File: src/rtl/pipe_hazard_ctrl_if.sv
// Bundle of pipeline-side signals between the stage registers and pipe_hazard_ctrl.
//  master : pipeline side (drives stage fields, dmem handshake and cnt_clr; receives controls)
//  slave  : hazard controller (receives stage fields; drives stall/bubble/cc, status and counters)
interface pipe_hazard_ctrl_if #(
  parameter int unsigned ICODE_W = 4,
  parameter int unsigned REG_W   = 4,
  parameter int unsigned STAT_W  = 3,
  parameter int unsigned CNT_W   = 16
);
  // stage fields and handshake
  logic [ICODE_W-1:0] D_icode;
  logic [REG_W-1:0]   d_srcA;
  logic [REG_W-1:0]   d_srcB;
  logic [ICODE_W-1:0] E_icode;
  logic [REG_W-1:0]   E_dstM;
  logic               e_cnd;
  logic [ICODE_W-1:0] M_icode;
  logic [STAT_W-1:0]  m_stat;
  logic [STAT_W-1:0]  W_stat;
  logic               dmem_req;
  logic               dmem_ready;
  logic               cnt_clr;

  // pipeline controls
  logic F_stall, D_stall, E_stall, M_stall, W_stall;
  logic D_bubble, E_bubble, M_bubble, W_bubble;
  logic set_cc;

  // status and counters
  logic             halted;
  logic             mem_timeout;
  logic [CNT_W-1:0] stall_cycles;
  logic [CNT_W-1:0] bubble_cycles;
  logic [CNT_W-1:0] mispredicts;

  modport master (
    output D_icode, d_srcA, d_srcB, E_icode, E_dstM, e_cnd, M_icode,
           m_stat, W_stat, dmem_req, dmem_ready, cnt_clr,
    input  F_stall, D_stall, E_stall, M_stall, W_stall,
           D_bubble, E_bubble, M_bubble, W_bubble, set_cc,
           halted, mem_timeout, stall_cycles, bubble_cycles, mispredicts
  );

  modport slave (
    input  D_icode, d_srcA, d_srcB, E_icode, E_dstM, e_cnd, M_icode,
           m_stat, W_stat, dmem_req, dmem_ready, cnt_clr,
    output F_stall, D_stall, E_stall, M_stall, W_stall,
           D_bubble, E_bubble, M_bubble, W_bubble, set_cc,
           halted, mem_timeout, stall_cycles, bubble_cycles, mispredicts
  );
endinterface

File: src/rtl/pipe_hazard_ctrl.sv
// Y86 pipeline hazard control unit.
// Detects load/use, ret, mispredict and exception hazards and drives per-stage
// stall/bubble controls plus the CC write enable. A data-memory wait freezes
// F..M; a wait that runs too long or a write-back exception parks the unit in
// a sticky HALT state that only reset leaves. Saturating counters track stall,
// bubble and mispredict activity.
// Ports:
//  clk, rst : clock, asynchronous active-high reset
//  bus      : pipe_hazard_ctrl_if.slave (stage fields in; controls, status, counters out)
// Pipeline controls are combinational from the current inputs and state.
module pipe_hazard_ctrl #(
  parameter int unsigned       ICODE_W  = 4,
  parameter int unsigned       REG_W    = 4,
  parameter int unsigned       STAT_W   = 3,
  parameter logic [REG_W-1:0]  RNONE    = REG_W'(4'hF),
  parameter int unsigned       WAIT_MAX = 16,
  parameter int unsigned       CNT_W    = 16
) (
  input  logic              clk,
  input  logic              rst,
  pipe_hazard_ctrl_if.slave bus
);

  localparam int unsigned WCNT_W = (WAIT_MAX > 2) ? $clog2(WAIT_MAX) : 1;

  localparam logic [STAT_W-1:0]  S_HLT = STAT_W'(2);
  localparam logic [STAT_W-1:0]  S_ADR = STAT_W'(3);
  localparam logic [STAT_W-1:0]  S_INS = STAT_W'(4);

  localparam logic [ICODE_W-1:0] I_OPL    = ICODE_W'(6);
  localparam logic [ICODE_W-1:0] I_JXX    = ICODE_W'(7);
  localparam logic [ICODE_W-1:0] I_MRMOVL = ICODE_W'(5);
  localparam logic [ICODE_W-1:0] I_RET    = ICODE_W'(9);
  localparam logic [ICODE_W-1:0] I_POPL   = ICODE_W'(11);

  localparam logic [WCNT_W-1:0]  WCNT_LAST = WCNT_W'(WAIT_MAX - 1);
  localparam logic [CNT_W-1:0]   CNT_MAX   = '1;

  typedef enum logic [1:0] {
    ST_RUN     = 2'd0,
    ST_MEMWAIT = 2'd1,
    ST_HALT    = 2'd2
  } state_t;

  function automatic logic is_exc(input logic [STAT_W-1:0] s);
    return (s == S_HLT) || (s == S_ADR) || (s == S_INS);
  endfunction

  // Hazard predicates
  logic exc_m, exc_w, lu, ret, misp, wt;

  always_comb begin
    exc_m = is_exc(bus.m_stat);
    exc_w = is_exc(bus.W_stat);
    lu    = ((bus.E_icode == I_MRMOVL) || (bus.E_icode == I_POPL)) &&
            (bus.E_dstM != RNONE) &&
            ((bus.E_dstM == bus.d_srcA) || (bus.E_dstM == bus.d_srcB));
    ret   = (bus.D_icode == I_RET) || (bus.E_icode == I_RET) || (bus.M_icode == I_RET);
    misp  = (bus.E_icode == I_JXX) && !bus.e_cnd;
    wt    = bus.dmem_req && !bus.dmem_ready && !exc_m;
  end

  // FSM state register, wait counter and sticky timeout flag
  state_t            state, state_nxt;
  logic [WCNT_W-1:0] wcnt, wcnt_nxt;
  logic              timeout_set;
  logic              mem_timeout;

  always_ff @(posedge clk or posedge rst) begin
    if (rst) begin
      state       <= ST_RUN;
      wcnt        <= '0;
      mem_timeout <= 1'b0;
    end else begin
      state <= state_nxt;
      wcnt  <= wcnt_nxt;
      if (timeout_set) mem_timeout <= 1'b1;
    end
  end

  // Next-state logic; a write-back exception overrides any wait progress
  always_comb begin
    state_nxt   = state;
    wcnt_nxt    = wcnt;
    timeout_set = 1'b0;
    case (state)
      ST_RUN: begin
        if (wt) begin
          state_nxt = ST_MEMWAIT;
          wcnt_nxt  = WCNT_W'(1);
        end
      end
      ST_MEMWAIT: begin
        if (!wt) begin
          state_nxt = ST_RUN;
        end else if (wcnt == WCNT_LAST) begin
          state_nxt   = ST_HALT;
          timeout_set = 1'b1;
        end else begin
          wcnt_nxt = wcnt + WCNT_W'(1);
        end
      end
      ST_HALT: state_nxt = ST_HALT;
      default: state_nxt = ST_RUN;
    endcase
    if (exc_w) state_nxt = ST_HALT;
  end

  // Output logic: HALT > memory wait > normal hazard handling
  logic halt_c;
  logic f_stall, d_stall, e_stall, m_stall, w_stall;
  logic d_bubble, e_bubble, m_bubble, w_bubble, set_cc;

  always_comb begin
    halt_c   = (state == ST_HALT);
    f_stall  = 1'b0;
    d_stall  = 1'b0;
    e_stall  = 1'b0;
    m_stall  = 1'b0;
    w_stall  = 1'b0;
    d_bubble = 1'b0;
    e_bubble = 1'b0;
    m_bubble = 1'b0;
    w_bubble = 1'b0;
    set_cc   = 1'b0;
    if (halt_c) begin
      f_stall  = 1'b1;
      d_stall  = 1'b1;
      e_stall  = 1'b1;
      m_stall  = 1'b1;
      w_stall  = 1'b1;
      m_bubble = 1'b1;
    end else if (wt) begin
      f_stall  = 1'b1;
      d_stall  = 1'b1;
      e_stall  = 1'b1;
      m_stall  = 1'b1;
      w_bubble = 1'b1;
    end else begin
      f_stall  = lu || ret;
      d_stall  = lu;
      // a load/use stall on D takes precedence over the ret bubble
      d_bubble = misp || (!lu && ret);
      e_bubble = misp || lu;
      m_bubble = exc_m || exc_w;
      w_stall  = exc_w;
      set_cc   = (bus.E_icode == I_OPL) && !exc_m && !exc_w;
    end
  end

  assign bus.F_stall     = f_stall;
  assign bus.D_stall     = d_stall;
  assign bus.E_stall     = e_stall;
  assign bus.M_stall     = m_stall;
  assign bus.W_stall     = w_stall;
  assign bus.D_bubble    = d_bubble;
  assign bus.E_bubble    = e_bubble;
  assign bus.M_bubble    = m_bubble;
  assign bus.W_bubble    = w_bubble;
  assign bus.set_cc      = set_cc;
  assign bus.halted      = halt_c;
  assign bus.mem_timeout = mem_timeout;

  // Performance counters; a jump held by a wait is only counted once it moves on
  logic             stall_inc, bubble_inc, misp_inc;
  logic [CNT_W-1:0] stall_cnt, bubble_cnt, misp_cnt;

  always_comb begin
    stall_inc  = !halt_c && (wt || lu);
    bubble_inc = d_bubble || e_bubble;
    misp_inc   = !halt_c && !wt && misp;
  end

  always_ff @(posedge clk or posedge rst) begin
    if (rst) begin
      stall_cnt  <= '0;
      bubble_cnt <= '0;
      misp_cnt   <= '0;
    end else if (bus.cnt_clr) begin
      stall_cnt  <= '0;
      bubble_cnt <= '0;
      misp_cnt   <= '0;
    end else begin
      if (stall_inc  && (stall_cnt  != CNT_MAX)) stall_cnt  <= stall_cnt  + CNT_W'(1);
      if (bubble_inc && (bubble_cnt != CNT_MAX)) bubble_cnt <= bubble_cnt + CNT_W'(1);
      if (misp_inc   && (misp_cnt   != CNT_MAX)) misp_cnt   <= misp_cnt   + CNT_W'(1);
    end
  end

  assign bus.stall_cycles  = stall_cnt;
  assign bus.bubble_cycles = bubble_cnt;
  assign bus.mispredicts   = misp_cnt;

endmodule

File: src/flat_wrapper.sv
// flat-port wrapper written by rule: the top's interface ports become plain ports
module pipe_hazard_ctrl_flat 
#(
  parameter int unsigned       ICODE_W  = 4,
  parameter int unsigned       REG_W    = 4,
  parameter int unsigned       STAT_W   = 3,
  parameter logic [REG_W-1:0]  RNONE    = REG_W'(4'hF),
  parameter int unsigned       WAIT_MAX = 16,
  parameter int unsigned       CNT_W    = 16
)
  (clk, rst, bus_D_icode, bus_d_srcA, bus_d_srcB, bus_E_icode, bus_E_dstM, bus_e_cnd, bus_M_icode, bus_m_stat, bus_W_stat, bus_dmem_req, bus_dmem_ready, bus_cnt_clr, bus_F_stall, bus_D_stall, bus_E_stall, bus_M_stall, bus_W_stall, bus_D_bubble, bus_E_bubble, bus_M_bubble, bus_W_bubble, bus_set_cc, bus_halted, bus_mem_timeout, bus_stall_cycles, bus_bubble_cycles, bus_mispredicts);
  pipe_hazard_ctrl_if #(.ICODE_W(ICODE_W), .REG_W(REG_W), .STAT_W(STAT_W), .CNT_W(CNT_W)) bus_i ();
  input  logic clk;
  input  logic rst;
  input wire logic [$bits(bus_i.D_icode)-1:0] bus_D_icode;
  input wire logic [$bits(bus_i.d_srcA)-1:0] bus_d_srcA;
  input wire logic [$bits(bus_i.d_srcB)-1:0] bus_d_srcB;
  input wire logic [$bits(bus_i.E_icode)-1:0] bus_E_icode;
  input wire logic [$bits(bus_i.E_dstM)-1:0] bus_E_dstM;
  input wire logic [$bits(bus_i.e_cnd)-1:0] bus_e_cnd;
  input wire logic [$bits(bus_i.M_icode)-1:0] bus_M_icode;
  input wire logic [$bits(bus_i.m_stat)-1:0] bus_m_stat;
  input wire logic [$bits(bus_i.W_stat)-1:0] bus_W_stat;
  input wire logic [$bits(bus_i.dmem_req)-1:0] bus_dmem_req;
  input wire logic [$bits(bus_i.dmem_ready)-1:0] bus_dmem_ready;
  input wire logic [$bits(bus_i.cnt_clr)-1:0] bus_cnt_clr;
  output wire logic [$bits(bus_i.F_stall)-1:0] bus_F_stall;
  output wire logic [$bits(bus_i.D_stall)-1:0] bus_D_stall;
  output wire logic [$bits(bus_i.E_stall)-1:0] bus_E_stall;
  output wire logic [$bits(bus_i.M_stall)-1:0] bus_M_stall;
  output wire logic [$bits(bus_i.W_stall)-1:0] bus_W_stall;
  output wire logic [$bits(bus_i.D_bubble)-1:0] bus_D_bubble;
  output wire logic [$bits(bus_i.E_bubble)-1:0] bus_E_bubble;
  output wire logic [$bits(bus_i.M_bubble)-1:0] bus_M_bubble;
  output wire logic [$bits(bus_i.W_bubble)-1:0] bus_W_bubble;
  output wire logic [$bits(bus_i.set_cc)-1:0] bus_set_cc;
  output wire logic [$bits(bus_i.halted)-1:0] bus_halted;
  output wire logic [$bits(bus_i.mem_timeout)-1:0] bus_mem_timeout;
  output wire logic [$bits(bus_i.stall_cycles)-1:0] bus_stall_cycles;
  output wire logic [$bits(bus_i.bubble_cycles)-1:0] bus_bubble_cycles;
  output wire logic [$bits(bus_i.mispredicts)-1:0] bus_mispredicts;
  assign bus_i.D_icode = bus_D_icode;
  assign bus_i.d_srcA = bus_d_srcA;
  assign bus_i.d_srcB = bus_d_srcB;
  assign bus_i.E_icode = bus_E_icode;
  assign bus_i.E_dstM = bus_E_dstM;
  assign bus_i.e_cnd = bus_e_cnd;
  assign bus_i.M_icode = bus_M_icode;
  assign bus_i.m_stat = bus_m_stat;
  assign bus_i.W_stat = bus_W_stat;
  assign bus_i.dmem_req = bus_dmem_req;
  assign bus_i.dmem_ready = bus_dmem_ready;
  assign bus_i.cnt_clr = bus_cnt_clr;
  assign bus_F_stall = bus_i.F_stall;
  assign bus_D_stall = bus_i.D_stall;
  assign bus_E_stall = bus_i.E_stall;
  assign bus_M_stall = bus_i.M_stall;
  assign bus_W_stall = bus_i.W_stall;
  assign bus_D_bubble = bus_i.D_bubble;
  assign bus_E_bubble = bus_i.E_bubble;
  assign bus_M_bubble = bus_i.M_bubble;
  assign bus_W_bubble = bus_i.W_bubble;
  assign bus_set_cc = bus_i.set_cc;
  assign bus_halted = bus_i.halted;
  assign bus_mem_timeout = bus_i.mem_timeout;
  assign bus_stall_cycles = bus_i.stall_cycles;
  assign bus_bubble_cycles = bus_i.bubble_cycles;
  assign bus_mispredicts = bus_i.mispredicts;
  pipe_hazard_ctrl #(.ICODE_W(ICODE_W), .REG_W(REG_W), .STAT_W(STAT_W), .RNONE(RNONE), .WAIT_MAX(WAIT_MAX), .CNT_W(CNT_W)) u_core (.clk(clk), .rst(rst), .bus(bus_i));
endmodule
File: config.mk
export PLATFORM = asap7
export DESIGN_NAME = pipe_hazard_ctrl_flat
export DESIGN_NICKNAME = d
export VERILOG_FILES = /design/src/rtl/pipe_hazard_ctrl_if.sv /design/src/rtl/pipe_hazard_ctrl.sv /design/src/flat_wrapper.sv
export SDC_FILE = /design/constraint.sdc
export NUM_CORES = 1
export LEC_CHECK = 0
export ABC_AREA = 1
export BUFFER_PORTS_ARGS = -buffer_cell BUFx2_ASAP7_75t_R
export CAP_MARGIN = 30
export CORE_MARGIN = 1
export CORE_UTILIZATION = 52
export CORNER = BC
export DETAILED_ROUTE_END_ITERATION = 6
export PLACE_DENSITY = 0.8
export SYNTH_ARGS = -nofsm -noshare
export SYNTH_HDL_FRONTEND = slang
export SYNTH_SLANG_ARGS = --single-unit
File: constraint.sdc
# times in ps, capacitances in fF
create_clock -name clk -period 210 [get_ports clk]
set_clock_uncertainty 5 [all_clocks]
set_input_delay 42 -clock clk [delete_from_list [all_inputs] [get_ports clk]]
set_output_delay 42 -clock clk [all_outputs]
set_load 2 [all_outputs]
File: asap7_excerpts/config.mk
# Some lines of asap7/config.mk
# The design's config.mk overrides what is set with ?=.
export DONT_USE_CELLS          = *x1p*_ASAP7* *xp*_ASAP7*
export DONT_USE_CELLS          += SDF* ICG*
export PLACE_DENSITY ?= 0.60
export MIN_ROUTING_LAYER       ?= M2
export MIN_CLK_ROUTING_LAYER   ?= M4
export MAX_ROUTING_LAYER       ?= M7
File: asap7_excerpts/tech.lef
# Some lines of asap7/lef/asap7_tech_1x_201209.lef
LAYER M1
  TYPE ROUTING ;
  DIRECTION VERTICAL ;
  PITCH 0.036 ;
  WIDTH 0.018 ;
END M1
LAYER M2
  TYPE ROUTING ;
  DIRECTION HORIZONTAL ;
  WIDTH 0.018 ;
  PITCH 0.045 0.036 ;
END M2
LAYER M3
  TYPE ROUTING ;
  DIRECTION VERTICAL ;
  PITCH 0.036 ;
  WIDTH 0.018 ;
END M3
LAYER M4
  TYPE ROUTING ;
  DIRECTION HORIZONTAL ;
  PITCH 0.048 ;
  WIDTH 0.024 ;
END M4
LAYER M5
  TYPE ROUTING ;
  DIRECTION VERTICAL ;
  PITCH 0.048 ;
  WIDTH 0.024 ;
END M5
LAYER M6
  TYPE ROUTING ;
  DIRECTION HORIZONTAL ;
  PITCH 0.064 ;
  WIDTH 0.032 ;
END M6
LAYER M7
  TYPE ROUTING ;
  DIRECTION VERTICAL ;
  PITCH 0.064 ;
  WIDTH 0.032 ;
  TYPE ROUTING ;
  DIRECTION VERTICAL ;
END M7
# Some lines of asap7/lef/asap7sc7p5t_28_R_1x_220121a.lef
SITE asap7sc7p5t
  CLASS CORE ;
  SIZE 0.054 BY 0.270 ;
END asap7sc7p5t
File: asap7_excerpts/setRC.tcl
# Some lines of asap7/setRC.tcl
# Resistance in kohm and capacitance in fF, per um of wire. Final timing uses extracted values instead.
set_layer_rc -layer M2 -resistance 4.62311E-02 -capacitance 1.84542E-01
set_layer_rc -layer M3 -resistance 3.63251E-02 -capacitance 1.53955E-01
set_layer_rc -layer M4 -resistance 2.03083E-02 -capacitance 1.89434E-01
set_layer_rc -layer M5 -resistance 1.93005E-02 -capacitance 1.71593E-01
set_layer_rc -layer M6 -resistance 1.18619E-02 -capacitance 1.76146E-01
set_layer_rc -layer M7 -resistance 1.25311E-02 -capacitance 1.47030E-01
set_wire_rc -signal -resistance 3.23151E-02 -capacitance 1.73323E-01
set_wire_rc -clock -resistance 5.13971E-02 -capacitance 1.44549E-01
File: asap7_excerpts/cells.lib
/* Excerpt of the cell library that the flow read, with its values unchanged. Cells: for some kinds
   of gate, the type with the most instances after synthesis (run 1). Some cells of the worst setup
   path after synthesis (run 1) are included. Delay tables are given for some arcs of that path, cut
   to the rows and columns near its slews and loads. The other tables are samples, cut to their
   first index points. All files have the units and conditions of the first. Other cells, attributes
   and tables are omitted. */
/* asap7/lib/NLDM/asap7sc7p5t_AO_RVT_FF_nldm_211120.lib.gz */
library (asap7sc7p5t_AO_RVT_FF_nldm_211120) {
  delay_model : table_lookup;
  capacitive_load_unit (1,ff);
  leakage_power_unit : "1pW";
  time_unit : "1ps";
  voltage_unit : "1V";
  nom_temperature : 0;
  nom_voltage : 0.77;
  operating_conditions (PVT_0P77V_0C) {
    process : 1;
    temperature : 0;
    voltage : 0.77;
  }
  lu_table_template (delay_template_7x7_x1) {
    variable_1 : input_net_transition;
    variable_2 : total_output_net_capacitance;
  }
  cell (AOI21x1_ASAP7_75t_R) {
    area : 0.11664;
    pin (Y) {
      direction : output;
      function : "(!A1 * !B) + (!A2 * !B)";
      timing () {
        related_pin : "A2";
        timing_sense : negative_unate;
        timing_type : combinational;
        cell_rise (delay_template_7x7_x1) {
          index_1 ("10, 20, 40");
          index_2 ("5.76, 11.52");
          values ( \
            "21.6687, 36.3202", \
            "24.143, 38.7732", \
            "28.7235, 43.594" \
          );
        }
      }
    }
    pin (A1) {
      direction : input;
      capacitance : 1.23979;
    }
    pin (A2) {
      direction : input;
      capacitance : 1.08977;
    }
    pin (B) {
      direction : input;
      capacitance : 1.24162;
    }
  }
}
/* asap7/lib/NLDM/asap7sc7p5t_INVBUF_RVT_FF_nldm_220122.lib.gz */
library (asap7sc7p5t_INVBUF_RVT_FF_nldm_211120) {
  lu_table_template (delay_template_7x7_x1) {
    variable_1 : input_net_transition;
    variable_2 : total_output_net_capacitance;
  }
  cell (BUFx6f_ASAP7_75t_R) {
    area : 0.1458;
    pin (Y) {
      direction : output;
      function : "A";
      timing () {
        related_pin : "A";
        timing_sense : positive_unate;
        timing_type : combinational;
        cell_rise (delay_template_7x7_x1) {
          index_1 ("20, 40, 80, 160");
          index_2 ("2.88, 5.76, 11.52");
          values ( \
            "15.2904, 17.0001, 19.9247", \
            "18.7636, 20.5212, 23.5191", \
            "23.2679, 25.1298, 28.2278", \
            "28.7549, 30.8306, 34.1025" \
          );
        }
      }
    }
    pin (A) {
      direction : input;
      capacitance : 1.33316;
    }
  }
  cell (INVx1_ASAP7_75t_R) {
    area : 0.04374;
    leakage_power () {
      value : 32.6162;
    }
    pin (Y) {
      direction : output;
      function : "!A";
    }
    pin (A) {
      direction : input;
      capacitance : 0.683716;
    }
  }
}
/* asap7/lib/NLDM/asap7sc7p5t_SIMPLE_RVT_FF_nldm_211120.lib.gz */
library (asap7sc7p5t_SIMPLE_RVT_FF_nldm_250407) {
  lu_table_template (delay_template_7x7) {
    variable_1 : input_net_transition;
    variable_2 : total_output_net_capacitance;
  }
  power_lut_template (power_template_7x7) {
    variable_1 : input_transition_time;
    variable_2 : total_output_net_capacitance;
  }
  cell (NAND2x1_ASAP7_75t_R) {
    area : 0.08748;
    cell_leakage_power : 73.0228;
    leakage_power () {
      value : 73.0228;
    }
    pin (Y) {
      direction : output;
      function : "(!A) + (!B)";
      timing () {
        related_pin : "A";
        timing_sense : negative_unate;
        timing_type : combinational;
        cell_rise (delay_template_7x7) {
          index_1 ("10, 20, 40");
          index_2 ("0.72, 1.44");
          values ( \
            "9.39398, 11.4082", \
            "12.2943, 14.6909", \
            "16.4925, 19.5726" \
          );
        }
      }
      internal_power () {
        related_pin : "B";
        rise_power (power_template_7x7) {
          index_1 ("5, 10, 20");
          index_2 ("0.72, 1.44, 2.88");
          values ( \
            "0.258992, 0.283162, 0.305277", \
            "0.236216, 0.257186, 0.281577", \
            "0.228164, 0.240709, 0.257539" \
          );
        }
      }
    }
    pin (A) {
      direction : input;
      capacitance : 1.07898;
    }
    pin (B) {
      direction : input;
      capacitance : 1.08055;
    }
  }
  cell (NOR2x1_ASAP7_75t_R) {
    area : 0.08748;
    cell_leakage_power : 45.8729;
    leakage_power () {
      value : 45.8729;
    }
    pin (Y) {
      direction : output;
      function : "(!A * !B)";
      internal_power () {
        related_pin : "B";
        rise_power (power_template_7x7) {
          index_1 ("5, 10");
          index_2 ("0.72, 1.44, 2.88");
          values ( \
            "0.582777, 0.596245, 0.607077", \
            "0.567803, 0.578972, 0.593691" \
          );
        }
      }
    }
    pin (A) {
      direction : input;
      capacitance : 1.08944;
    }
    pin (B) {
      direction : input;
      capacitance : 1.10419;
    }
  }
  cell (NOR2x2_ASAP7_75t_R) {
    area : 0.1458;
    pin (Y) {
      direction : output;
      function : "(!A * !B)";
      timing () {
        related_pin : "B";
        timing_sense : negative_unate;
        timing_type : combinational;
        cell_fall (delay_template_7x7) {
          index_1 ("10, 20, 40");
          index_2 ("1.44, 2.88, 5.76");
          values ( \
            "7.20706, 9.18673, 12.7118", \
            "8.93499, 11.553, 15.7468", \
            "11.2469, 14.6501, 20.1329" \
          );
        }
      }
    }
    pin (A) {
      direction : input;
      capacitance : 2.10831;
    }
    pin (B) {
      direction : input;
      capacitance : 2.22658;
    }
  }
}
/* asap7/lib/NLDM/asap7sc7p5t_SEQ_RVT_FF_nldm_220123.lib */
library (asap7sc7p5t_SEQ_RVT_FF_nldm_220123) {
  lu_table_template (delay_template_7x7) {
    variable_1 : input_net_transition;
    variable_2 : total_output_net_capacitance;
  }
  cell (DFFASRHQNx1_ASAP7_75t_R) {
    area : 0.37908;
    pin (QN) {
      direction : output;
      function : "IQN";
      timing () {
        related_pin : "CLK";
        timing_sense : non_unate;
        timing_type : rising_edge;
        cell_rise (delay_template_7x7) {
          index_1 ("5, 10, 20");
          index_2 ("1.44, 2.88, 5.76");
          values ( \
            "40.4758, 46.3054, 55.9834", \
            "42.001, 47.8334, 57.5094", \
            "44.7092, 50.5411, 60.2201" \
          );
        }
      }
    }
    pin (CLK) {
      direction : input;
      capacitance : 0.503152;
    }
    pin (D) {
      direction : input;
      capacitance : 0.623429;
    }
    pin (RESETN) {
      direction : input;
      capacitance : 0.802909;
    }
    pin (SETN) {
      direction : input;
      capacitance : 1.16446;
    }
    ff (IQN,IQNN) {
      clear : "!SETN";
      clocked_on : "CLK";
      next_state : "!D";
      preset : "!RESETN";
    }
  }
}
== Cells and area after synthesis (run 1), for the excerpt's cell types ==
{| class="wikitable"
|+ Cells by type
! library cell !! count !! total area (um2)
|-
| NAND2x1 || 85 || 7.436
|-
| INVx1 || 82 || 3.587
|-
| NOR2x1 || 60 || 5.249
|-
| DFFASRHQNx1 || 55 || 20.849
|-
| AOI21x1 || 35 || 4.082
|-
| NOR2x2 || 8 || 1.166
|-
| BUFx6f || 3 || 0.437
|-
| other types (25) || 187 || 22.234
|-
| total || 515 || 65.041
|}

== Cell delays on the worst setup path before layout (run 1) ==
No wires, ideal clock.

* Kind: register to register
* Launch clock arrival: 0.0 ps

{| class="wikitable"
|+ Arcs
! library cell !! arc !! edge in and out !! input transition (ps) !! fanout !! load capacitance (fF) !! arc delay (ps)
|-
| DFFASRHQNx1 || CLK -> QN || rise -> rise || 0.0 || 3 || 3.80 || 47.9
|-
| NOR2x2 || A -> Y || rise -> fall || 32.7 || 3 || 3.17 || 15.9
|-
| NAND2x2 || A -> Y || fall -> rise || 17.8 || 4 || 5.30 || 17.3
|-
| NOR2x2 || A -> Y || rise -> fall || 22.6 || 3 || 3.56 || 14.5
|-
| NAND2x2 || B -> Y || fall -> rise || 16.4 || 4 || 4.87 || 14.9
|-
| NOR2x2 || B -> Y || rise -> fall || 23.8 || 1 || 2.22 || 10.9
|-
| NAND2x2 || B -> Y || fall -> rise || 17.0 || 4 || 4.90 || 15.1
|-
| NOR2x2 || B -> Y || rise -> fall || 24.0 || 4 || 4.21 || 14.2
|-
| AOI21x1 || A2 -> Y || fall -> rise || 16.5 || 5 || 7.18 || 26.9
|-
| BUFx6f || A -> Y || rise -> rise || 46.7 || 10 || 11.48 || 24.3
|-
| NAND3x1 || A -> Y || rise -> fall || 15.8 || 1 || 1.05 || 8.2
|-
| NAND2x1 || A -> Y || fall -> rise || 14.1 || 1 || 0.62 || 10.3
|}

* Data arrival time: 220.3 ps
* Data required time: 190.0 ps
* Slack: -30.4 ps

==> run_results.csv, run 1 <==
group,metric,value,unit
outcome,status,"complete, but fails checks",
outcome,failed_checks,"negative setup slack",
placed_design,place_ws,-16.1,ps
timing,fmaxAchievable,4190,MHz
timing,setup_tns,-262,ps
timing,worst-slew-pin-transition,89.4,ps
detailed_routing,drt.antenna.violating_nets,0,
layout,mostFrequentLayoutCells,"BUFx2, INVx1, BUFx3, NAND2x1, NOR2x1",
power_and_ir_drop,pwr-share-clk,0.375,
floorplanning,rows,41,
placed_design,hpwl,1.06,mm
timing,rsz0062_at_grt,"yes",
critical_path,critPathLaunch,"u_core.state[0]",
cts,root_buffer,"BUFx4",
placed_design,portBuffers,95,
critical_path,worst_ep_required_time,163,ps
synth,synth-seq-cells,55,
power_and_ir_drop,max-vdd-ir-drop,4.90,mV
flow_run,maxCapViolations,0,
timing,min_period_over_period,1.14,
layout,drive_above_1_share,0.407,
power_and_ir_drop,combPwrFrac,0.247,
grt,grt-ovfl-total,0,
critical_path,critPathMaxFanout,4,
layout,fillers,606,
timing,fin_ws,-28.8,ps
worst_hold_path,worstHoldPathType,"in -> async",
placed_design,place_congestion,0.555,
critical_path,crit_path_end_kind,"output pin",
critical_path,r2r_start,"u_core.bus.mispredicts[5]",
power_and_ir_drop,p_seq_frac,0.378,
timing,maxSlewHeadroom,0.721,
floorplanning,core_area,123,sq um
critical_path,arrival,192,ps
grt,grt_use_total,0.0961,
timing,hold_ws,5.52,ps
floorplanning,die-area,174,sq um
critical_path,worstSetupPathType,"reg -> out",
power_and_ir_drop,intPower,0.000390,W
grt,grt_max_degree,56,
power_and_ir_drop,p_switching,0.000213,W
synth,avgSynthCellArea,0.126,sq um
power_and_ir_drop,switching_share,0.353,
detailed_routing,wl_m3,732,um
detailed_routing,drc,0,
timing,drv_slew,0,
grt,grt_pass1_wl,2.23,mm
timing,setup_viol,32,
detailed_routing,wl_m4,103,um
cts,clk_pin_slew,22,ps
power_and_ir_drop,power_density,6830,nW/um^2
timing,hold_violations,0,
floorplanning,start_util,0.528,
synth,syn_inst,515,
cts,clk_path_buf_depth,2,
layout,nNetsFinal,786,
cts,cts_tree,"done",
cts,cts.sink_count,55,
synth,syn_area,65.0,sq um
floorplanning,die_w,13.2,um
layout,layout_commonest_cell,"BUFx2",
critical_path,reg2reg_to,"u_core.bus.mispredicts[0]",
synth,ys_types,32,
detailed_routing,routed_wl,1.37,mm
cts,cts_made_buffers,5,
detailed_routing,wl_m2,461,um
detailed_routing,dr.pass1.iters,3,
timing,fin_crit,239,ps
detailed_routing,wl_per_cell,1.64,um
layout,diodes,0,
detailed_routing,vias,5087,
critical_path,r2r_cells,11,
grt,grt_pass1_vias,5044,
floorplanning,io_pins,96,
synth,yosys_warnings,1,
detailed_routing,viasPerCell,6.11,
layout,syn_to_final_growth,35.7,%
synth,synth_seq_area_share,0.321,
floorplanning,die_y,13.2,um
detailed_routing,first_iter_violations,73,
power_and_ir_drop,p_leak,56.9,nW
cts,clock_latency,45,ps
critical_path,rrSetupSlack,-13,ps
cts,cts-htree-levels,2,
critical_path,startpoint_type,"register",
[Yosys cell counts]
cell         number  area [sq um]
OA211x2           1         0.117
NAND2x2           5         0.729
AO21x1           15          1.31
OAI21x1          43          5.02
BUFx3             2         0.175
DFFASRHQNx1      55          20.8
BUFx6f            3         0.437
NAND3x2           1         0.292
INVx2             5         0.292
XOR2x2           24          3.85
AND2x2           11         0.962
OR2x2             1        0.0875
AND5x1            1         0.117
OR4x1             1         0.102
AO21x2            1         0.102
NOR3x1            9          1.44
XNOR2x2           8          1.28
AND3x1           19          1.66
NAND2x1          85          7.44
NOR2x2            8          1.17
NAND3x1          14          2.25
OR3x1             3         0.262
OA21x2            7         0.714
INVx1            82          3.59
BUFx4f            1         0.117
INVx3             2         0.146
AOI211x1          2         0.350
AOI21x1          35          4.08
TIEHIx1           1        0.0437
BUFx2             7         0.510
AND4x1            3         0.306
NOR2x1           60          5.25
[metal layers]
metal / track usage / part of all wire / vias to the layer above
M1: - / - / 2012
M2: 0.199 / 0.34 / 2735
M3: 0.213 / 0.54 / 258
M4: 0.0208 / 0.075 / 80
M5: 0.0349 / 0.049 / 2
M6: 0 / 0 / 0
M7: 0 / 0 / -
[critical path, cell delays in order (launching register included)]
cell         delay (ps)
DFFASRHQNx1          48
INVx2                12
NOR2x2               10
INVx3                 8
NAND2x2              11
INVx2                11
AND5x1               28
BUFx3                15
[power groups by stage]
stage	registers [W]	logic, W	clock network [W]
after floorplan	0.000237	0.0000974	0
after global placement	0.000235	0.000143	0
after detailed placement	0.000235	0.000145	0
after CTS	0.000228	0.000146	0.000227
after global routing	0.000228	0.000156	0.000239
final	0.000228	0.000149	0.000226
[stage by stage]
step,total power (W),instance area [sq um],instances,utilization
after floorplan,0.000334,68.7,569,-
after global placement,0.000379,83.2,802,0.675
after detailed placement,0.000380,83.2,802,0.675
after CTS,0.000601,86.0,822,0.698
after global routing,0.000622,88.3,833,0.717
final,0.000602,88.3,833,0.717
[cell families (layout without fill, tap and decap cells)]
kind of cell | count (synthesis) | after routing | share of synthesized area
other | 1 | 55 | 0.000672
buffers and inverters | 102 | 284 | 0.0809
and+or+nand+nor | 221 | 221 | 0.339
AOI/OAI and AO/OA | 104 | 104 | 0.180
DFF | 55 | 55 | 0.321
xor gates and xnor gates | 32 | 32 | 0.0789
[worst max-delay path by stage]
| stage | end | slack [ps] | cells past startpoint |
|---|---|---|---|
| 2_1_floorplan | u_core.bus.stall_cycles[1] | -27 | 10 |
| 3_3_place_gp | u_core.bus.stall_cycles[0] | -12 | 11 |
| 6_report | bus_set_cc | -29 | 7 |
| 3_5_place_dp | u_core.bus.mispredicts[13] | -16 | 11 |
| 5_1_grt | bus_set_cc | -34 | 7 |
| 4_1_cts | bus_set_cc | -29 | 7 |
[sequential cells by signal, indices dropped and copies added (netlist names)]
name and count:
u_core.bus.bubble_cycles 16, u_core.bus.stall_cycles 16, u_core.state 2, u_core.bus.mem_timeout 1
u_core.wcnt 4, u_core.bus.mispredicts 16
[area by class of cell]
cell class | instances | area, sq um | area share
Multi-Input combinational cell | 357 | 41.3 | 0.468
Timing Repair Buffer | 187 | 16.2 | 0.184
Tie cell | 55 | 2.41 | 0.0273
Tap cell | 82 | 2.39 | 0.0271
Inverter | 89 | 4.16 | 0.0471
Sequential cell | 55 | 20.8 | 0.236
Clock buffer | 8 | 0.889 | 0.0101
[timing repair]
action / 4_1_cts / 5_1_grt
hold buffers: 0 / 1
setup buffers: 10 / 11
setup endpoints to repair: 37 / 52
cloned: 2 / 2
gates resized for setup: 26 / 23
pin swaps: 22 / 27
hold endpoints to repair: 0 / 1
No activity file was read; power rests on OpenSTA's default activity.
==> inputs of run 2 (changes only) <==
==> constraint.sdc (replaced) <==
# times in ps, capacitances in fF
create_clock -name clk -period 210 [get_ports clk]
set_clock_uncertainty 5 [all_clocks]
set_input_delay 31.5 -clock clk [delete_from_list [all_inputs] [get_ports clk]]
set_output_delay 31.5 -clock clk [all_outputs]
set_load 2 [all_outputs]
==> run_results.csv, run 2 (same netlist as run 1, synthesis figures left out) <==
group,metric,value,unit
outcome,status,"complete, but fails checks",
outcome,failed_checks,"negative setup slack",
layout,nNetsFinal,785,
floorplanning,start_util,0.528,
critical_path,cp_num_cells,10,
detailed_routing,wl_m2,454,um
floorplanning,core_area,123,sq um
critical_path,rrSetupSlack,-14,ps
timing,drv_slew,0,
layout,instances_no_fill,832,
floorplanning,die_y,13.2,um
power_and_ir_drop,switching_share,0.369,
layout,drive_above_1_share,0.405,
cts,cts-htree-levels,2,
power_and_ir_drop,pwr-share-clk,0.383,
placed_design,portBuffers,95,
timing,hold_ws,5.44,ps
timing,rsz0062_at_grt,"yes",
critical_path,critPathMaxFanout,4,
floorplanning,die-area,174,sq um
placed_design,hpwl,1.05,mm
placed_design,placed_area,83.0,sq um
critical_path,crit_path_end_kind,"output pin",
timing,hold_violations,0,
critical_path,cpPeakStageDelay,48,ps
detailed_routing,wl_m4,93,um
power_and_ir_drop,power_density,6880,nW/um^2
cts,clk_pin_slew,22,ps
worst_hold_path,worstHoldPathType,"in -> async",
critical_path,critPathLaunch,"u_core.state[0]",
floorplanning,rows,41,
grt,grt_pass1_wl,2.21,mm
critical_path,reg2reg_to,"u_core.bus.mispredicts[11]",
detailed_routing,wl_per_cell,1.62,um
layout,syn_to_final_growth,35.3,%
critical_path,startpoint_type,"register",
timing,fmaxAchievable,4210,MHz
grt,grt_use_total,0.0951,
layout,diodes,0,
critical_path,worstSetupPathType,"reg -> out",
detailed_routing,viasPerCell,6.08,
detailed_routing,dr.max_layer_used,"M5",
grt,grt_pass1_vias,5030,
cts,clock_latency,47,ps
critical_path,r2r_cells,11,
flow_run,maxCapViolations,0,
critical_path,worst_ep_required_time,174,ps
critical_path,critPathTopFamily,"buffers and inverters",
critical_path,crit_buf_inv,6,
cts,cts.sink_count,55,
layout,mostFrequentLayoutCells,"BUFx2, INVx1, BUFx3, NAND2x1, NOR2x1",
floorplanning,io_pins,96,
critical_path,crit_path_top_delay_cell,"DFFASRHQNx1",
layout,layout_commonest_cell,"BUFx2",
critical_path,r2r_start,"u_core.bus.mispredicts[1]",
layout,design_area,88.0,sq um
power_and_ir_drop,p_seq_frac,0.376,
critical_path,cp-endpoint,"bus_D_bubble",
timing,fin_crit,237,ps
timing,maxSlewHeadroom,0.517,
critical_path,path_cells,"INVx2, NOR2x2, INVx3, NAND2x2, BUFx6f, NOR2x2, INVx2, BUFx6f, NAND2x2, BUFx3",
cts,cts_tree,"done",
power_and_ir_drop,combPwrFrac,0.242,
grt,grt_max_degree,56,
grt,grt-ovfl-total,0,
detailed_routing,vias,5056,
timing,setup_viol,23,
detailed_routing,first_iter_violations,73,
placed_design,dp_cells,799,
placed_design,place_ws,-13.1,ps
power_and_ir_drop,total_power,0.000606,W
detailed_routing,wl_m3,738,um
critical_path,arrival,201,ps
timing,fin_ws,-27.3,ps
detailed_routing,drt.antenna.violating_nets,0,
power_and_ir_drop,intPower,0.000382,W
cts,cts_made_buffers,5,
placed_design,place_congestion,0.552,
power_and_ir_drop,max-vdd-ir-drop,5.96,mV
power_and_ir_drop,p_switching,0.000223,W
power_and_ir_drop,p_leak,56.5,nW
timing,worst-slew-pin-transition,155,ps
cts,root_buffer,"BUFx4",
detailed_routing,dr.pass1.iters,3,
floorplanning,die_w,13.2,um
timing,min_period_over_period,1.13,
detailed_routing,drc,0,
detailed_routing,routed_wl,1.35,mm
cts,clk_path_buf_depth,2,
run 2: changes by cell type in the layout (fill, tap and decap cells not counted), sizes merged:
cell / previous run / this run
BUF: 195 / 192
INV: 89 / 91
run 2: worst min path at each step:
stage | from | to | slack [ps] | cells after the start
6_report | rst | u_core.state[0] | 5 | 3
5_1_grt | bus_cnt_clr | u_core.bus.bubble_cycles[11] | 6 | 3
3_5_place_dp | u_core.bus.stall_cycles[3] | u_core.bus.stall_cycles[3] | 34 | 1
4_1_cts | bus_cnt_clr | u_core.bus.bubble_cycles[11] | 6 | 3
2_1_floorplan | u_core.bus.stall_cycles[3] | u_core.bus.stall_cycles[3] | 32 | 1
3_3_place_gp | u_core.bus.stall_cycles[3] | u_core.bus.stall_cycles[3] | 33 | 1
run 2: metrics by stage:
step | utilization | TNS, ps
after floorplan | - | -672
after global placement | 0.674 | -110
after detailed placement | 0.674 | -235
after CTS | 0.697 | -211
after global routing | 0.715 | -509
final | 0.715 | -259
run 2: routing by layer:
| metal | up-vias | GRT usage |
|---|---|---|
| M1 | 2012 | - |
| M2 | 2721 | 0.193 |
| M3 | 248 | 0.214 |
| M4 | 75 | 0.0260 |
| M5 | 0 | 0.0284 |
| M6 | 0 | 0 |
| M7 | - | 0 |
run 2: timing repair:
action | in CTS | in global routing
hold endpoints to repair | 2 | 0
gates resized for setup | 20 | 14
setup endpoints to repair | 29 | 45
setup buffers | 10 | 16
hold buffers | 1 | 0
pin swaps | 17 | 33
cloned | 1 | 0
run 2: final cells by class:
type	count	area [sq um]
Clock inverter	2	0.175
Tap cell	82	2.39
Fill cell	635	35.2
Sequential cell	55	20.8
Clock buffer	6	0.744
Multi-Input combinational cell	357	41.3
Tie cell	55	2.41
Inverter	89	4.08
Timing Repair Buffer	186	16.1
run 2: tightest hold or removal path, cell delays in order:
cell and delay (ps):
BUFx2 10, INVx1 5, BUFx3 39
run 2: power groups by stage:
stage | Clock, W | Sequential, W | Combinational [W]
after floorplan | 0 | 0.000237 | 0.0000974
after global placement | 0 | 0.000235 | 0.000141
after detailed placement | 0 | 0.000235 | 0.000143
after CTS | 0.000237 | 0.000227 | 0.000146
after global routing | 0.000248 | 0.000228 | 0.000153
final | 0.000232 | 0.000227 | 0.000146
==> inputs of run 3 (changes only) <==
--- a/config.mk
+++ b/config.mk
@@ -12,7 +12,7 @@
 export CORE_UTILIZATION = 52
 export CORNER = BC
 export DETAILED_ROUTE_END_ITERATION = 6
-export PLACE_DENSITY = 0.8
+export PLACE_DENSITY = 0.79
 export SYNTH_ARGS = -nofsm -noshare
 export SYNTH_HDL_FRONTEND = slang
 export SYNTH_SLANG_ARGS = --single-unit
==> run_results.csv, run 3 (same netlist as run 1, synthesis figures left out) <==
group,metric,value,unit
layout,drive_above_1_share,0.403,
timing,fmaxAchievable,4260,MHz
placed_design,dp_cells,800,
detailed_routing,routed_wl,1.34,mm
placed_design,portBuffers,95,
critical_path,rrSetupSlack,-13,ps
timing,drv_slew,0,
floorplanning,core_area,123,sq um
cts,clk_path_buf_depth,2,
critical_path,reg2reg_to,"u_core.bus.mispredicts[11]",
timing,maxSlewHeadroom,0.508,
worst_hold_path,worstHoldPathType,"in -> async",
timing,min_period_over_period,1.12,
timing,fin_ws,-24.6,ps
critical_path,crit_path_end_kind,"output pin",
grt,grt_pass1_vias,5158,
cts,root_buffer,"BUFx4",
timing,setup_viol,20,
detailed_routing,wl_per_cell,1.62,um
grt,grt_pass1_wl,2.24,mm
critical_path,r2r_start,"u_core.bus.mispredicts[0]",
power_and_ir_drop,max-vdd-ir-drop,5.28,mV
layout,fillers,619,
critical_path,cp-endpoint,"bus_set_cc",
floorplanning,start_util,0.528,
power_and_ir_drop,power_density,7060,nW/um^2
critical_path,worst_ep_required_time,174,ps
timing,rsz0062_at_grt,"yes",
layout,layout_commonest_cell,"BUFx2",
timing,fin_crit,235,ps
detailed_routing,dr.pass1.iters,3,
timing,hold_ws,4.24,ps
floorplanning,die_y,13.2,um
floorplanning,rows,41,
cts,cts_tree,"done",
cts,cts_made_buffers,5,
power_and_ir_drop,p_leak,55.4,nW
layout,mostFrequentLayoutCells,"BUFx2, INVx1, BUFx3, NAND2x1, NOR2x1",
layout,nNetsFinal,780,
detailed_routing,first_iter_violations,72,
placed_design,hpwl,1.05,mm
detailed_routing,drt.antenna.violating_nets,0,
critical_path,critPathMaxFanout,4,
floorplanning,die-area,174,sq um
cts,clock_latency,46,ps
timing,worst-slew-pin-transition,157,ps
grt,grt-ovfl-total,0,
layout,diodes,0,
critical_path,critPathLaunch,"u_core.state[0]",
timing,hold_violations,0,
outcome,failed_checks,"negative setup slack",
floorplanning,die_w,13.2,um
layout,instances_no_fill,827,
detailed_routing,vias,5071,
detailed_routing,drc,0,
critical_path,startpoint_type,"register",
cts,cts.sink_count,55,
layout,syn_to_final_growth,34.6,%
grt,grt_max_degree,56,
placed_design,place_congestion,0.544,
floorplanning,io_pins,96,
grt,grt_use_total,0.0960,
critical_path,worstSetupPathType,"reg -> out",
flow_run,maxCapViolations,0,
cts,cts-htree-levels,2,
detailed_routing,viasPerCell,6.13,
cts,clk_pin_slew,22,ps
critical_path,arrival,198,ps
outcome,status,"complete, but fails checks",
critical_path,r2r_cells,11,
==> run 3: timing repair <==
item	4_1_cts	5_1_grt
endpoints found under the setup margin	44	46
pin swaps	20	24
hold buffers	1	0
gates resized for setup	15	16
setup buffers	13	7
hold endpoints to repair	1	0
cloned	1	0
==> run 3: through the flow <==
stage / TNS, ps / area, sq um / worst slack, ps / power, W / util
4_1_cts: -193 / 86.3 / -24.9 / 0.000620 / 0.701
3_5_place_dp: -184 / 83.2 / -10.0 / 0.000377 / 0.675
3_3_place_gp: -95.8 / 83.2 / -7.58 / 0.000375 / 0.675
2_1_floorplan: -672 / 68.7 / -27.2 / 0.000334 / -
6_report: -226 / 87.5 / -24.6 / 0.000618 / 0.711
5_1_grt: -464 / 87.5 / -33.8 / 0.000638 / 0.711
==> run 3: power by group <==
part / switching [W] / internal [W]
sequential: 0.00000226 / 0.000225
clock: 0.000132 / 0.000114
combinational: 0.0000856 / 0.0000595
total: 0.000220 / 0.000399
==> run 3: worst min-delay path by stage <==
stage | endpoint | slack (ps) | depth (start not counted)
2_1_floorplan | u_core.bus.stall_cycles[3] | 32 | 1
3_3_place_gp | u_core.bus.stall_cycles[3] | 33 | 1
3_5_place_dp | u_core.bus.stall_cycles[3] | 33 | 1
4_1_cts | u_core.state[1] | 11 | 4
5_1_grt | u_core.state[1] | 8 | 4
6_report | u_core.state[1] | 4 | 4
==> run 3: worst max-delay path: stages, from the launching register on <==
cell         delay (ps)
DFFASRHQNx1          48
INVx2                12
NOR2x2               10
INVx3                 8
NAND2x2              11
INVx2                11
BUFx3                14
AND5x2               22
BUFx3                14
==> run 3: routing by layer <==
| layer | vias to the layer above | track usage | wire [um] |
|---|---|---|---|
| M4 | 83 | 0.0224 | 95 |
| M6 | 0 | 0 | 0 |
| M5 | 0 | 0.0387 | 74 |
| M1 | 2001 | - | - |
| M2 | 2743 | 0.190 | 443 |
| M7 | - | 0 | 0 |
| M3 | 244 | 0.216 | 723 |
==> run 3: layout make-up <==
class | instances | area (sq um) | area share
inverter | 89 | 4.07 | 0.0465
clock inverter | 1 | 0.0729 | 0.000833
timing repair buffer | 181 | 15.4 | 0.176
sequential | 55 | 20.8 | 0.238
multi-input combinational | 357 | 41.4 | 0.473
tie | 55 | 2.41 | 0.0275
tap | 82 | 2.39 | 0.0273
clock buffer | 7 | 0.919 | 0.0105
